===== config.mk =====
export PLATFORM = asap7
export DESIGN_NAME = fifo_stream_reader_flat
export DESIGN_NICKNAME = d
export VERILOG_FILES = /design/src/rtl/fifo_stream_reader_if.sv /design/src/rtl/fifo_stream_reader.sv /design/src/flat_wrapper.sv
export SDC_FILE = /design/constraint.sdc
export NUM_CORES = 1
export LEC_CHECK = 0
export BUFFER_PORTS_ARGS = -buffer_cell BUFx2_ASAP7_75t_R
export CORE_MARGIN = 3
export CORE_UTILIZATION = 36
export CORNER = BC
export DETAILED_ROUTE_END_ITERATION = 16
export PLACE_DENSITY_LB_ADDON = 0.15
export SLEW_MARGIN = 30
export SYNTH_ARGS = -nofsm -noshare
export SYNTH_HDL_FRONTEND = slang
export SYNTH_SLANG_ARGS = --single-unit

===== constraint.sdc =====
# times in ps, capacitances in fF
create_clock -name clk -period 530 [get_ports clk]
set_input_delay 53 -clock clk [delete_from_list [all_inputs] [get_ports clk]]
set_output_delay 53 -clock clk [all_outputs]
set_load 3 [all_outputs]

===== src/rtl/fifo_stream_reader_if.sv =====
// ---------------------------------------------------------------------------
// fifo_stream_reader_if
// Bundles the two buses seen by the fifo stream reader: the fifo read side
// (pop strobe, empty flag, head word) and the outgoing valid/ready stream.
//
// Signals:
//   fifo_empty      fifo empty flag                    (fifo   -> reader)
//   fifo_read_data  fifo head word, DATA_WIDTH bits    (fifo   -> reader)
//   fifo_read       pop strobe, one cycle per word     (reader -> fifo)
//   out_valid       out_data holds a valid word        (reader -> consumer)
//   out_data        stream word, DATA_WIDTH bits       (reader -> consumer)
//   out_ready       consumer accepts the word          (consumer -> reader)
//
// Modports:
//   master  the reader itself
//   slave   the environment (fifo plus downstream consumer)
// ---------------------------------------------------------------------------
interface fifo_stream_reader_if #(
    parameter int DATA_WIDTH = 8
);
    logic                  fifo_empty;
    logic [DATA_WIDTH-1:0] fifo_read_data;
    logic                  fifo_read;
    logic                  out_valid;
    logic [DATA_WIDTH-1:0] out_data;
    logic                  out_ready;

    modport master (
        input  fifo_empty,
        input  fifo_read_data,
        input  out_ready,
        output fifo_read,
        output out_valid,
        output out_data
    );

    modport slave (
        output fifo_empty,
        output fifo_read_data,
        output out_ready,
        input  fifo_read,
        input  out_valid,
        input  out_data
    );
endinterface


===== src/rtl/fifo_stream_reader.sv =====
// ---------------------------------------------------------------------------
// fifo_stream_reader
// Read-side companion of the block-RAM fifo. Pops words through the fifo
// read/empty interface and presents them as a valid/ready stream. A small
// IDLE/SETTLE/READY state machine hides the RAM read latency and the
// write-to-empty settle time; a 2-entry skid buffer absorbs back-pressure.
//
// Ports:
//   clk          clock, all logic on the rising edge
//   reset_n      synchronous active-low reset
//   bus          fifo_stream_reader_if.master (fifo read side + stream side)
//   enable       1 = pops allowed; 0 = no new pops, buffered words drain
//   busy         1 while the skid buffer holds words or the FSM is not IDLE
//   count_clear  (FIFO_READER_COUNT_EN only) forces word_count to 0
//   word_count   (FIFO_READER_COUNT_EN only) transfers seen, wraps
//
// Configuration macro: FIFO_READER_COUNT_EN adds the transfer counter and
// the COUNT_WIDTH parameter. Without it the counter and its ports are absent.
// ---------------------------------------------------------------------------
module fifo_stream_reader #(
    parameter int DATA_WIDTH  = 8
`ifdef FIFO_READER_COUNT_EN
    ,
    parameter int COUNT_WIDTH = 32
`endif
) (
    input  logic                    clk,
    input  logic                    reset_n,
    fifo_stream_reader_if.master    bus,
    input  logic                    enable,
    output logic                    busy
`ifdef FIFO_READER_COUNT_EN
    ,
    input  logic                    count_clear,
    output logic [COUNT_WIDTH-1:0]  word_count
`endif
);

    typedef enum logic [1:0] {
        IDLE   = 2'd0,
        SETTLE = 2'd1,
        READY  = 2'd2
    } state_e;

    state_e                state_q, state_d;
    logic [1:0]            occ_q, occ_d;
    logic [DATA_WIDTH-1:0] skid0_q, skid0_d;
    logic [DATA_WIDTH-1:0] skid1_q, skid1_d;

    logic valid;
    logic transfer;
    logic room;
    logic pop;

    assign valid    = (occ_q != 2'd0);
    assign transfer = valid & bus.out_ready;
    // A full buffer still has room when its head leaves in the same cycle.
    assign room     = (occ_q != 2'd2) | transfer;
    // Gated with reset_n so no word is pulled out of the fifo and then
    // thrown away by a reset landing on the same edge.
    assign pop      = reset_n & (state_q == READY) & ~bus.fifo_empty & enable & room;

    assign bus.fifo_read = pop;
    assign bus.out_valid = valid;
    assign bus.out_data  = skid0_q;
    assign busy          = valid | (state_q != IDLE);

    // Next-state logic for the pop sequencer and the skid buffer. Entry 0 is
    // always the oldest word; a transfer shifts entry 1 down, a pop fills the
    // first free slot (or the tail slot vacated by a simultaneous transfer).
    always_comb begin
        state_d = state_q;
        occ_d   = occ_q;
        skid0_d = skid0_q;
        skid1_d = skid1_q;

        unique case (state_q)
            IDLE:    if (!bus.fifo_empty) state_d = SETTLE;
            SETTLE:  state_d = bus.fifo_empty ? IDLE : READY;
            READY: begin
                if (bus.fifo_empty) begin
                    state_d = IDLE;
                end else if (pop) begin
                    state_d = SETTLE;
                end
            end
            default: state_d = IDLE;
        endcase

        if (pop && transfer) begin
            if (occ_q == 2'd2) begin
                skid0_d = skid1_q;
                skid1_d = bus.fifo_read_data;
            end else begin
                skid0_d = bus.fifo_read_data;
            end
        end else if (pop) begin
            if (occ_q == 2'd0) begin
                skid0_d = bus.fifo_read_data;
            end else begin
                skid1_d = bus.fifo_read_data;
            end
            occ_d = occ_q + 2'd1;
        end else if (transfer) begin
            skid0_d = skid1_q;
            occ_d   = occ_q - 2'd1;
        end
    end

    // State register for the sequencer and the skid buffer.
    always_ff @(posedge clk) begin
        if (!reset_n) begin
            state_q <= IDLE;
            occ_q   <= 2'd0;
            skid0_q <= '0;
            skid1_q <= '0;
        end else begin
            state_q <= state_d;
            occ_q   <= occ_d;
            skid0_q <= skid0_d;
            skid1_q <= skid1_d;
        end
    end

`ifdef FIFO_READER_COUNT_EN
    logic [COUNT_WIDTH-1:0] word_count_q;

    // Transfer counter; a clear wins over an increment in the same cycle.
    always_ff @(posedge clk) begin
        if (!reset_n || count_clear) begin
            word_count_q <= '0;
        end else if (transfer) begin
            word_count_q <= word_count_q + COUNT_WIDTH'(1);
        end
    end

    assign word_count = word_count_q;
`endif

endmodule


===== src/flat_wrapper.sv =====
// flat-port wrapper written by rule: the top's interface ports become plain ports
module fifo_stream_reader_flat 
#(
    parameter int DATA_WIDTH  = 8

)
  (clk, reset_n, enable, busy, bus_fifo_empty, bus_fifo_read_data, bus_out_ready, bus_fifo_read, bus_out_valid, bus_out_data);
  fifo_stream_reader_if #(.DATA_WIDTH(DATA_WIDTH)) bus_i ();
  input  logic clk;
  input  logic reset_n;
  input  logic enable;
  output logic busy;
  input wire logic [$bits(bus_i.fifo_empty)-1:0] bus_fifo_empty;
  input wire logic [$bits(bus_i.fifo_read_data)-1:0] bus_fifo_read_data;
  input wire logic [$bits(bus_i.out_ready)-1:0] bus_out_ready;
  output wire logic [$bits(bus_i.fifo_read)-1:0] bus_fifo_read;
  output wire logic [$bits(bus_i.out_valid)-1:0] bus_out_valid;
  output wire logic [$bits(bus_i.out_data)-1:0] bus_out_data;
  assign bus_i.fifo_empty = bus_fifo_empty;
  assign bus_i.fifo_read_data = bus_fifo_read_data;
  assign bus_i.out_ready = bus_out_ready;
  assign bus_fifo_read = bus_i.fifo_read;
  assign bus_out_valid = bus_i.out_valid;
  assign bus_out_data = bus_i.out_data;
  fifo_stream_reader #(.DATA_WIDTH(DATA_WIDTH)) u_core (.clk(clk), .reset_n(reset_n), .bus(bus_i), .enable(enable), .busy(busy));
endmodule

# == Word-level counts from Yosys, hierarchy flattened ==
# Index checks and enable logic that the tools add are counted.
# word_totals
output_inout_bits,11
wordCells,52
regBits,20
inputBits,13
# op_classes
n_eq_ne,9
muxes,16
reduce_logical,12
add_sub_neg,2
bitwise,9
# op_table
operator,n
$mux W8,9
$mux W2,6
$reduce_bool A2 Y1,4
$ne A2 B2 Y1 const B,3
$pmux W2 S3,1
$reduce_and A2 Y1,3
$and A1 B1 Y1,5
$eq A2 B2 Y1 const B,2
$logic_not A2 Y1,2
$ne A3 B2 Y1 const B,1
$ne A3 B3 Y1 const B,1
$reduce_and A3 Y1,1
$reduce_bool A3 Y1,1
$add A2 B1 Y2 const B,1
$eq A2 B1 Y1 const B,1
$ne A2 B1 Y1 const B,1
$not A1 Y1,2
$or A1 B1 Y1,2
$sub A2 B1 Y2 const B,1
$logic_and A1 B1 Y1,1

# == Depth between registers and ports, before layout ==
# Gate-level depths: netlist (run 1).
# depth
word_depth,8
ltp_mapped,6
mapped_depth_nobuf,5

# == Worst setup path after synthesis (run 1) ==
# Ideal clock, no wire load.
# synth_timing
path_type,input -> register
start,input port bus_fifo_empty
end,register u_core.skid1_q[3]
path_buffers,1
setup_ps,15.2
arrival_time_ps,167.5
stages,6
path_slack_ps,347.3
t_required_ps,514.8
cell_sequence,INVx1 > AND5x2 > OAI21x1 > BUFx3 > NAND2x1 > OA211x2
# synth_between
elab_chain_len,7
word_cells_on_any_way,10
classes_between,2 x eq/ne; 1 x mux; 4 x bitwise; 3 x reduce/logical
# synth_rtl
item,line,rtl
start: declaration,flat_wrapper.sv:13,input wire logic [$bits(bus_i.fifo_empty)-1:0] bus_fifo_empty;
$not A1 Y1 (*),fifo_stream_reader.sv:61,assign pop = reset_n & (state_q == READY) & ~bus.fifo_empty & enable & room;
$and A1 B1 Y1 (*) (3 in a row),fifo_stream_reader.sv:61,
$logic_and A1 B1 Y1,fifo_stream_reader.sv:90,if (pop && transfer) begin
$ne A2 B2 Y1 (no source line) (tied with other cells),n/a,
$reduce_and A3 Y1 (no source line),n/a,
end signal: assignment,fifo_stream_reader.sv:121,skid1_q <= skid1_d;
end: declaration,fifo_stream_reader.sv:48,"logic [DATA_WIDTH-1:0] skid1_q, skid1_d;"
# Mark *: on every way between the ends. The rest lies on a longest branch, timed or not.
# A chain may end at the register's enable or synchronous reset.

# == Worst setup path after layout (run 1) ==
# layout_timing
start,register u_core.occ_q[0]
end,output port bus_fifo_read
# layout_between
elab_chain_len,4
word_cells_on_any_way,5
classes_between,1 x eq/ne; 3 x bitwise; 1 x reduce/logical
# layout_rtl
item,line,rtl
start: declaration,fifo_stream_reader.sv:46,"logic [1:0] occ_q, occ_d;"
start signal: assignment,fifo_stream_reader.sv:114,occ_q <= 2'd0;
start signal: assignment,fifo_stream_reader.sv:119,occ_q <= occ_d;
$reduce_bool A2 Y1,fifo_stream_reader.sv:55,assign valid = (occ_q != 2'd0);
$and A1 B1 Y1,fifo_stream_reader.sv:56,assign transfer = valid & bus.out_ready;
$or A1 B1 Y1 (*),fifo_stream_reader.sv:58,assign room = (occ_q != 2'd2) | transfer;
$and A1 B1 Y1 (*),fifo_stream_reader.sv:61,
end: declaration,flat_wrapper.sv:16,output wire logic [$bits(bus_i.fifo_read)-1:0] bus_fifo_read;
# Marked as above.

==> results_dict.tcl, run 1 <==
set metrics [dict create \
    drc_errors 0 \
    grt_max_degree 22 \
    ios 24 \
    clockRootBuffer "BUFx2" \
    core_area_um2 44.8 \
    row_count 24 \
    yosysMostFrequentCell "NAND2x1" \
    p_leak_nw 12.9 \
    ys_warn_count 1 \
    dp.cells 208 \
    p_sw_share_pct 24.9 \
    drt-initial-drc-count 40 \
    yosysSeqAreaShare_pct 33.6 \
    startpoint "u_core.occ_q[0]" \
    clock-sinks 20 \
    ir_drop_uv 1080 \
    cts_hold_buf 0 \
    syn_avg_cell_area_um2 0.118 \
    maxCapViolCount 0 \
    nets 178 \
    tritoncts "built" \
    hold_path_end "u_core.state_q[1]" \
    stdcell_count 212 \
    gp_congestion 0.493 \
    outcome "finished, final reports clean" \
    cp-start-kind "flop" \
    n_antenna_cell 0 \
    min_from "bus_fifo_empty" \
    hp-class "input pin to flop" \
    holdPathStages 2 \
    wl_per_cell_um 1.76 \
    report.final.slew_viol_count 0 \
    start_util_pct 38.8 \
    dp_worst_setup_slack_ps 248 \
    die_x_um 12.9 \
    drtAntennaViolNets 0 \
    clockBufferDepth 2 \
    path_cells "INVx1, OR3x1, AND2x2, BUFx2" \
    critPathRequiredTime_ps 477 \
    die_h_um 12.9 \
    r2r-start "u_core.state_q[0]" \
    hpwlAfterDp_um 296 \
    reg2reg_to "u_core.bus.out_data[2]" \
    setup-tns-final_ps 0 \
    p_int_mw 0.0733 \
    yosys_register_bits 20 \
    synth_top_area_cell "DFFHQNx1" \
    fin_ws_ps 262 \
    synth_fp_nets 160 \
    reg2reg_slack_ps 289 \
    power_density_nw_per_um2 4900 \
    clkTransAtPathRegs_ps 27 \
    cts_inserted_buffers 3 \
    grt_pass1_wl_um 588 \
    cts_setup_buffers 0 \
    dr.pass1.iters 4 \
    synthArstFlopShare_pct 0 \
    power_frac_clock_pct 31.7 \
    cpMaxStageDelayCell "DFFHQNx1" \
    cp_max_fo 16 \
    finalClockSkew_ps 2.46 \
    worstSkewPairLatency_ps 35 \
    drive_gt1_share_pct 40.2 \
    worst_ep_arrival_time_ps 215 \
    gr-total-overflow 0 \
    grtUsageTotal_pct 2.74 \
    ctsResizeCount 0 \
    synthDistinctLibCells 25 \
    seqPwrFrac_pct 59.0 \
    crit_type "flop to output pin" \
    syn_area_um2 17.4 \
    synth_common_cells "NAND2x1 (26), INVx1 (24), DFFHQNx1 (20)" \
    critical-path-max-stage-delay_ps 87 \
    rsz0062_at_grt "false" \
    synth-main-ff-cell "DFFHQNx1" \
    port_buffers 23 \
    rr_worst_depth 5 \
    synthCells 147 \
    max_freq_mhz 3730 \
    dpl_cell_area_um2 19.6 \
    switchingPower_mw 0.0244 \
    yosysTopAreaCellShare_pct 33.6 \
    max_slew_margin_pct 59.7 \
    stdcell_area_um2 19.9 \
    finalSetupViolCount 0 \
    fin_crit_sh_pct 50.6 \
    worstMarginPinSlew_ps 129 \
    routed_wl_um 374 \
    post-route-min-period_ps 268 \
    syn2layout_area_growth_pct 14.8 \
    htreeDepth 1 \
    grt_pass1_vias 1167 \
    crit_path_end_kind "output pin" \
    vias_per_cell 6.29 \
    synthTopCellsByArea "DFFHQNx1 (34%), NAND2x1 (13%), OA211x2 (10%)" \
    power.total_mw 0.0977 \
    num_vias 1334 \
    fill_cells 261 \
    cp_top_family "flip-flops" \
    p_comb_share_pct 9.3 \
    final_hold_viol_count 0 \
    crit_buf_inv 2 \
    fp.dieArea_um2 168 \
]
-- stage by stage --
step / hold WS, ps / util [%]
after floorplan: 48.3 / -
after global placement: 53.1 / 43.8
after detailed placement: 53.4 / 43.8
after CTS: 22.4 / 44.5
after global routing: 23.2 / 44.5
final: 22.9 / 44.5
-- area by class of cell --
class	count	area, um^2	area share, %
Multi-Input combinational cell	92	9.59	48.1
Sequential cell	20	5.83	29.2
Timing Repair Buffer	23	1.68	8.41
Tap cell	48	1.40	7.02
Inverter	25	1.11	5.56
Clock buffer	4	0.335	1.68
-- cell families after synthesis --
kind of cell           count (synthesis)  synth area share, %
AO/OA/AOI/OAI                         45                 28.9
AND/OR/NAND/NOR                       46                 25.4
flip-flops                            20                 33.6
XOR/XNOR                               1                0.923
buffers and inverters                 35                 11.2
-- registers in the layout, indices dropped and copies added (netlist names) --
| name | flops |
|---|---|
| u_core.bus.out_data | 8 |
| u_core.occ_q | 2 |
| u_core.skid1_q | 8 |
| u_core.state_q | 2 |
-- how the worst max path moves through the flow --
stage | end | slack [ps] | depth (start not counted)
final | bus_fifo_read | 262 | 4
after global routing | bus_fifo_read | 253 | 4
after CTS | bus_fifo_read | 261 | 4
after detailed placement | u_core.bus.out_data[2] | 248 | 6
after global placement | u_core.bus.out_data[2] | 250 | 6
after floorplan | u_core.skid1_q[3] | 347 | 6
-- routing by layer --
metal	track usage [%]	wire [um]	part of all wire, %
M2	6.50	161	43
M3	4.11	142	38
M4	1.55	49	13
M5	1.43	21	5.6
M6	0	0	0
M7	0	0	0
-- power by group through the flow --
stage                     registers [mW]  clock network (mW)  logic (mW)
after floorplan                   0.0599                   0     0.00572
after global placement            0.0600                   0     0.00905
after detailed placement          0.0600                   0     0.00913
after CTS                         0.0577              0.0315     0.00913
after global routing              0.0578              0.0332     0.00958
final                             0.0577              0.0310     0.00904
-- layout by cell type, fill, tap and decap left out, drive strengths merged, types with 3 or more instances in the layout --
| master | count |
|---|---|
| OR4 | 3 |
| OR3 | 4 |
| AO32 | 7 |
| OA21 | 16 |
| BUF | 27 |
| INV | 25 |
| NAND2 | 27 |
| AO21 | 3 |
| AND4 | 3 |
| AND2 | 3 |
| OA211 | 15 |
| DFFHQN | 20 |
Note: power is estimated with default switching activity, not from simulation.
==> inputs of run 2 (changes only) <==
clock period = 240 ps   (was 530 ps; I/O delays follow)
==> run 2 against run 1 <==
  * Global-route usage increased by 0.074 points
  * Worst hold slack got worse by 17 ps
  * Critical path depth unchanged
  * Sequential share of layout area decreased by 0.61 points
  * Routed wire length increased by 2.9%
  * Sequential cell count unchanged
  * Non-clock buffer count increased by 5
  * Critical path type unchanged
  * Clock power increased by 120%
  * Die area unchanged
  * Via count decreased by 1.9%
  * Utilization increased by 0.94 points
==> results_dict.tcl, run 2 (synthesis gave the netlist of run 1 again) <==
set metrics [dict create \
    crit_type "flop to output pin" \
    clkTransAtPathRegs_ps 28 \
    maxCapViolCount 0 \
    tritoncts "built" \
    ctsResizeCount 0 \
    reg2reg_slack_ps 43 \
    num_vias 1308 \
    stdcell_count 217 \
    cp-start-kind "flop" \
    start_util_pct 38.8 \
    wl_m3_um 147 \
    die_x_um 12.9 \
    fin_hold_ws_ps 6.26 \
    post-route-min-period_ps 211 \
    critPathRequiredTime_ps 216 \
    r2r-start "u_core.state_q[1]" \
    grt_max_degree 21 \
    final_core_util_pct 45.5 \
    max_slew_margin_pct 71.0 \
    row_count 24 \
    drive_gt1_share_pct 42.0 \
    drc_errors 0 \
    final_hold_viol_count 0 \
    clock-sinks 20 \
    crit_path_end_kind "output pin" \
    grt_pass1_vias 1212 \
    gr-total-overflow 0 \
    reg2reg_to "u_core.skid1_q[7]" \
    wl_per_cell_um 1.77 \
    layout_commonest_cell "BUFx2" \
    vias_per_cell 6.03 \
    n_antenna_cell 0 \
    hp-class "input pin to flop" \
    fin_crit_sh_pct 87.8 \
    dr_wl_m4_um 49 \
    dp.cells 212 \
    finalClockSkew_ps 3.08 \
    nets 183 \
    clockBufferDepth 2 \
    p_leak_nw 13.5 \
    rr_worst_depth 5 \
    hpwlAfterDp_um 302 \
    grt_pass1_wl_um 600 \
    stdcell_area_um2 20.4 \
    max_freq_mhz 4750 \
    drt-initial-drc-count 45 \
    ir_drop_uv 1730 \
    fill_cells 264 \
    core_area_um2 44.8 \
    clockRootBuffer "BUFx2" \
    cts_setup_buffers 0 \
    fin_ws_ps 29.4 \
    outcome "finished, final reports clean" \
    grtUsageTotal_pct 2.81 \
    ios 24 \
    finalSetupViolCount 0 \
    dr.pass1.iters 2 \
    setup-tns-final_ps 0 \
    worstSkewPairLatency_ps 36 \
    startpoint "u_core.occ_q[0]" \
    rsz0062_at_grt "false" \
    endpoint "bus_fifo_read" \
    wl_m2_um 165 \
    gp_congestion 0.500 \
    drtAntennaViolNets 0 \
    routed_wl_um 385 \
    dp_worst_setup_slack_ps 44.4 \
    port_buffers 23 \
    worst_ep_arrival_time_ps 187 \
    power_density_nw_per_um2 10700 \
    cp_max_fo 10 \
    htreeDepth 1 \
    cts_inserted_buffers 3 \
    syn2layout_area_growth_pct 17.2 \
    report.final.slew_viol_count 0 \
    mostFrequentLayoutCells "BUFx2 (27), NAND2x1 (26), INVx1 (24), DFFHQNx1 (20), OA21x2 (16)" \
    dpl_cell_area_um2 20.0 \
    power.total_mw 0.218 \
    worstMarginPinSlew_ps 92.9 \
    fp.dieArea_um2 168 \
    die_h_um 12.9 \
]
[run 2: what timing repair did]
item                                   4_1_cts  5_1_grt
hold buffers                                 1        0
endpoints found under the hold margin        1        0
setup endpoints to repair                    0        0
[run 2: layout make-up]
cell class	count	area [um^2]	share of cell area, %
Timing Repair Buffer	28	2.10	10.3
Multi-Input combinational cell	92	9.59	47.1
Clock buffer	4	0.335	1.65
Tap cell	48	1.40	6.87
Inverter	25	1.11	5.44
Sequential cell	20	5.83	28.6
[run 2: worst min path at each step]
stage	start	endpoint	slack, ps	depth (start not counted)
floorplan	bus_fifo_empty	u_core.state_q[1]	19	1
global placement	bus_fifo_empty	u_core.state_q[1]	34	2
detailed placement	bus_fifo_empty	u_core.state_q[1]	35	2
CTS	bus_fifo_empty	u_core.state_q[1]	6	3
global route	bus_fifo_empty	u_core.state_q[1]	6	3
finish	bus_fifo_empty	u_core.state_q[1]	6	3
[run 2: worst max-delay path: stages (launching register included)]
cell	delay (ps)
DFFHQNx1	68
INVx1	23
OR3x1	24
AND2x2	16
BUFx2	18
[run 2: layer usage]
layer / part of all wire, % / global-route usage [%] / vias to the layer above
M1: - / - / 550
M2: 43 / 6.66 / 678
M3: 38 / 4.14 / 64
M4: 13 / 1.71 / 16
M5: 5.7 / 1.45 / 0
M6: 0 / 0 / 0
M7: 0 / 0 / -
[run 2: power by group]
group / internal (mW) / switching (mW) / total, mW
logic: 0.00934 / 0.0118 / 0.0211
clock network: 0.0271 / 0.0425 / 0.0696
registers: 0.126 / 0.00109 / 0.127
==> inputs of run 3 (changes only) <==
clock period = 220 ps   (was 240 ps; I/O delays follow)
==> run 3 against run 2 <==
  * Utilization up 0.098 points
  * Clock-buffer cell count shrank 1
  * Non-clock buffer count up 1
  * First-iteration DRC count down 11%
  * Clock power is 1% lower
  * Global-route usage hardly changed
  * Sequential cell count unchanged
  * Clock skew shrank 1.1 ps
  * Final area grew 0.21%
  * Critical path depth is 1 higher
  * Largest cell class unchanged
  * Largest power group unchanged
==> results_dict.tcl, run 3 (synthesis gave the netlist of run 1 again) <==
set metrics [dict create \
    outcome "finished, final reports clean" \
    clock-sinks 20 \
    cts_hold_buf 1 \
    rr_worst_depth 6 \
    drc_errors 0 \
    finalSetupViolCount 0 \
    layout_commonest_cell "BUFx2" \
    dr.pass1.iters 2 \
    fp.dieArea_um2 168 \
    critical-path-max-stage-delay_ps 52 \
    hpwlAfterDp_um 301 \
    dr_wl_m4_um 51 \
    row_count 24 \
    r2r-start "u_core.state_q[0]" \
    rsz0062_at_grt "false" \
    routed_wl_um 392 \
    hp-class "input pin to flop" \
    syn2layout_area_growth_pct 17.5 \
    wl_m3_um 152 \
    worstSkewPairLatency_ps 35 \
    crit_path_end_kind "output pin" \
    post-route-min-period_ps 212 \
    dp_worst_setup_slack_ps 31.1 \
    drt-initial-drc-count 40 \
    holdPathStages 3 \
    start_util_pct 38.8 \
    maxCapViolCount 0 \
    die_h_um 12.9 \
    ir_drop_uv 2310 \
    final_hold_viol_count 0 \
    finalClockSkew_ps 1.99 \
    drive_gt1_share_pct 42.4 \
    htreeDepth 1 \
    crit_type "flop to output pin" \
    cp_max_fo 11 \
    fin_crit_sh_pct 96.3 \
    port_buffers 23 \
    grt_pass1_vias 1228 \
    path_cells "INVx1, AND5x2, BUFx3, AND2x2, BUFx2" \
    gr-total-overflow 0 \
    power_density_nw_per_um2 11300 \
    mostFrequentLayoutCells "BUFx2 (27), NAND2x1 (26), INVx1 (24), DFFHQNx1 (20), OA21x2 (16)" \
    ctsResizeCount 0 \
    grt_pass1_wl_um 607 \
    wl_per_cell_um 1.80 \
    n_antenna_cell 0 \
    max_slew_margin_pct 68.5 \
    cts_setup_buffers 0 \
    reg2reg_to "u_core.occ_q[1]" \
    worst_ep_arrival_time_ps 190 \
    fin_ws_ps 8.05 \
    fill_cells 260 \
    cp-start-kind "flop" \
    clkTransAtPathRegs_ps 27 \
    tritoncts "built" \
    grtUsageTotal_pct 2.81 \
    grt_max_degree 21 \
    nets 184 \
    min_from "bus_fifo_empty" \
    setup-tns-final_ps 0 \
    report.final.slew_viol_count 0 \
    vias_per_cell 6.25 \
    core_area_um2 44.8 \
    worstMarginPinSlew_ps 101 \
    num_vias 1363 \
    reg2reg_slack_ps 32 \
    clockBufferDepth 2 \
    hold_path_end "u_core.state_q[1]" \
    critPathRequiredTime_ps 198 \
    gp_congestion 0.502 \
    cpMaxStageDelayCell "DFFHQNx1" \
    final_core_util_pct 45.6 \
    die_x_um 12.9 \
    drtAntennaViolNets 0 \
    ios 24 \
    wl_m2_um 165 \
    max_freq_mhz 4720 \
    clockRootBuffer "BUFx2" \
    p_leak_nw 13.5 \
    cts_inserted_buffers 3 \
]
## run 3: power breakdown
part | switching [mW] | internal (mW) | total [mW] | leakage [nW]
Sequential | 0.00117 | 0.138 | 0.139 | 3.30
Clock | 0.0475 | 0.0212 | 0.0688 | 0.179
Combinational | 0.0129 | 0.0102 | 0.0231 | 10.1
Total | 0.0616 | 0.169 | 0.231 | 13.5
## run 3: critical path, delay by kind of cell (launching register included)
kind                   cells  cell delay, ps
and+or+nand+nor            2              48
buffers and inverters      3              52
DFF                        1              52
## run 3: worst max path at each step
stage                      startpoint           endpoint  depth (start not counted)
floorplan             u_core.occ_q[1]  u_core.skid1_q[3]                          6
global placement              reset_n    u_core.occ_q[1]                          7
detailed placement  u_core.state_q[0]    u_core.occ_q[1]                          6
CTS                 u_core.state_q[1]      bus_fifo_read                          5
global route        u_core.state_q[1]      bus_fifo_read                          5
finish              u_core.state_q[1]      bus_fifo_read                          5
## run 3: cell type report
type	instances	area [um^2]	area share, %
Multi-Input combinational cell	92	9.59	47.0
Timing Repair Buffer	29	2.19	10.7
Clock inverter	1	0.0729	0.357
Inverter	25	1.11	5.43
Sequential cell	20	5.83	28.6
Tap cell	48	1.40	6.86
Clock buffer	3	0.219	1.07
## run 3: per-stage QoR
step                cells  hold WS [ps]  power [mW]  cell area [um^2]
global placement      213          32.6       0.167              20.0
global route          218          2.60       0.239              20.4
finish                218          3.75       0.231              20.4
floorplan             147          17.3       0.158              17.4
detailed placement    213          32.6       0.167              20.0
CTS                   218          2.80       0.233              20.4
## run 3: routing by layer
metal  share of wire (%)  up-vias  track usage, %
M1                     -      552               -
M2                    42      711            6.64
M3                    39       85            4.43
M4                    13       15            1.52
M5                   5.6        0            1.28
M6                     0        0               0
M7                     0        -               0
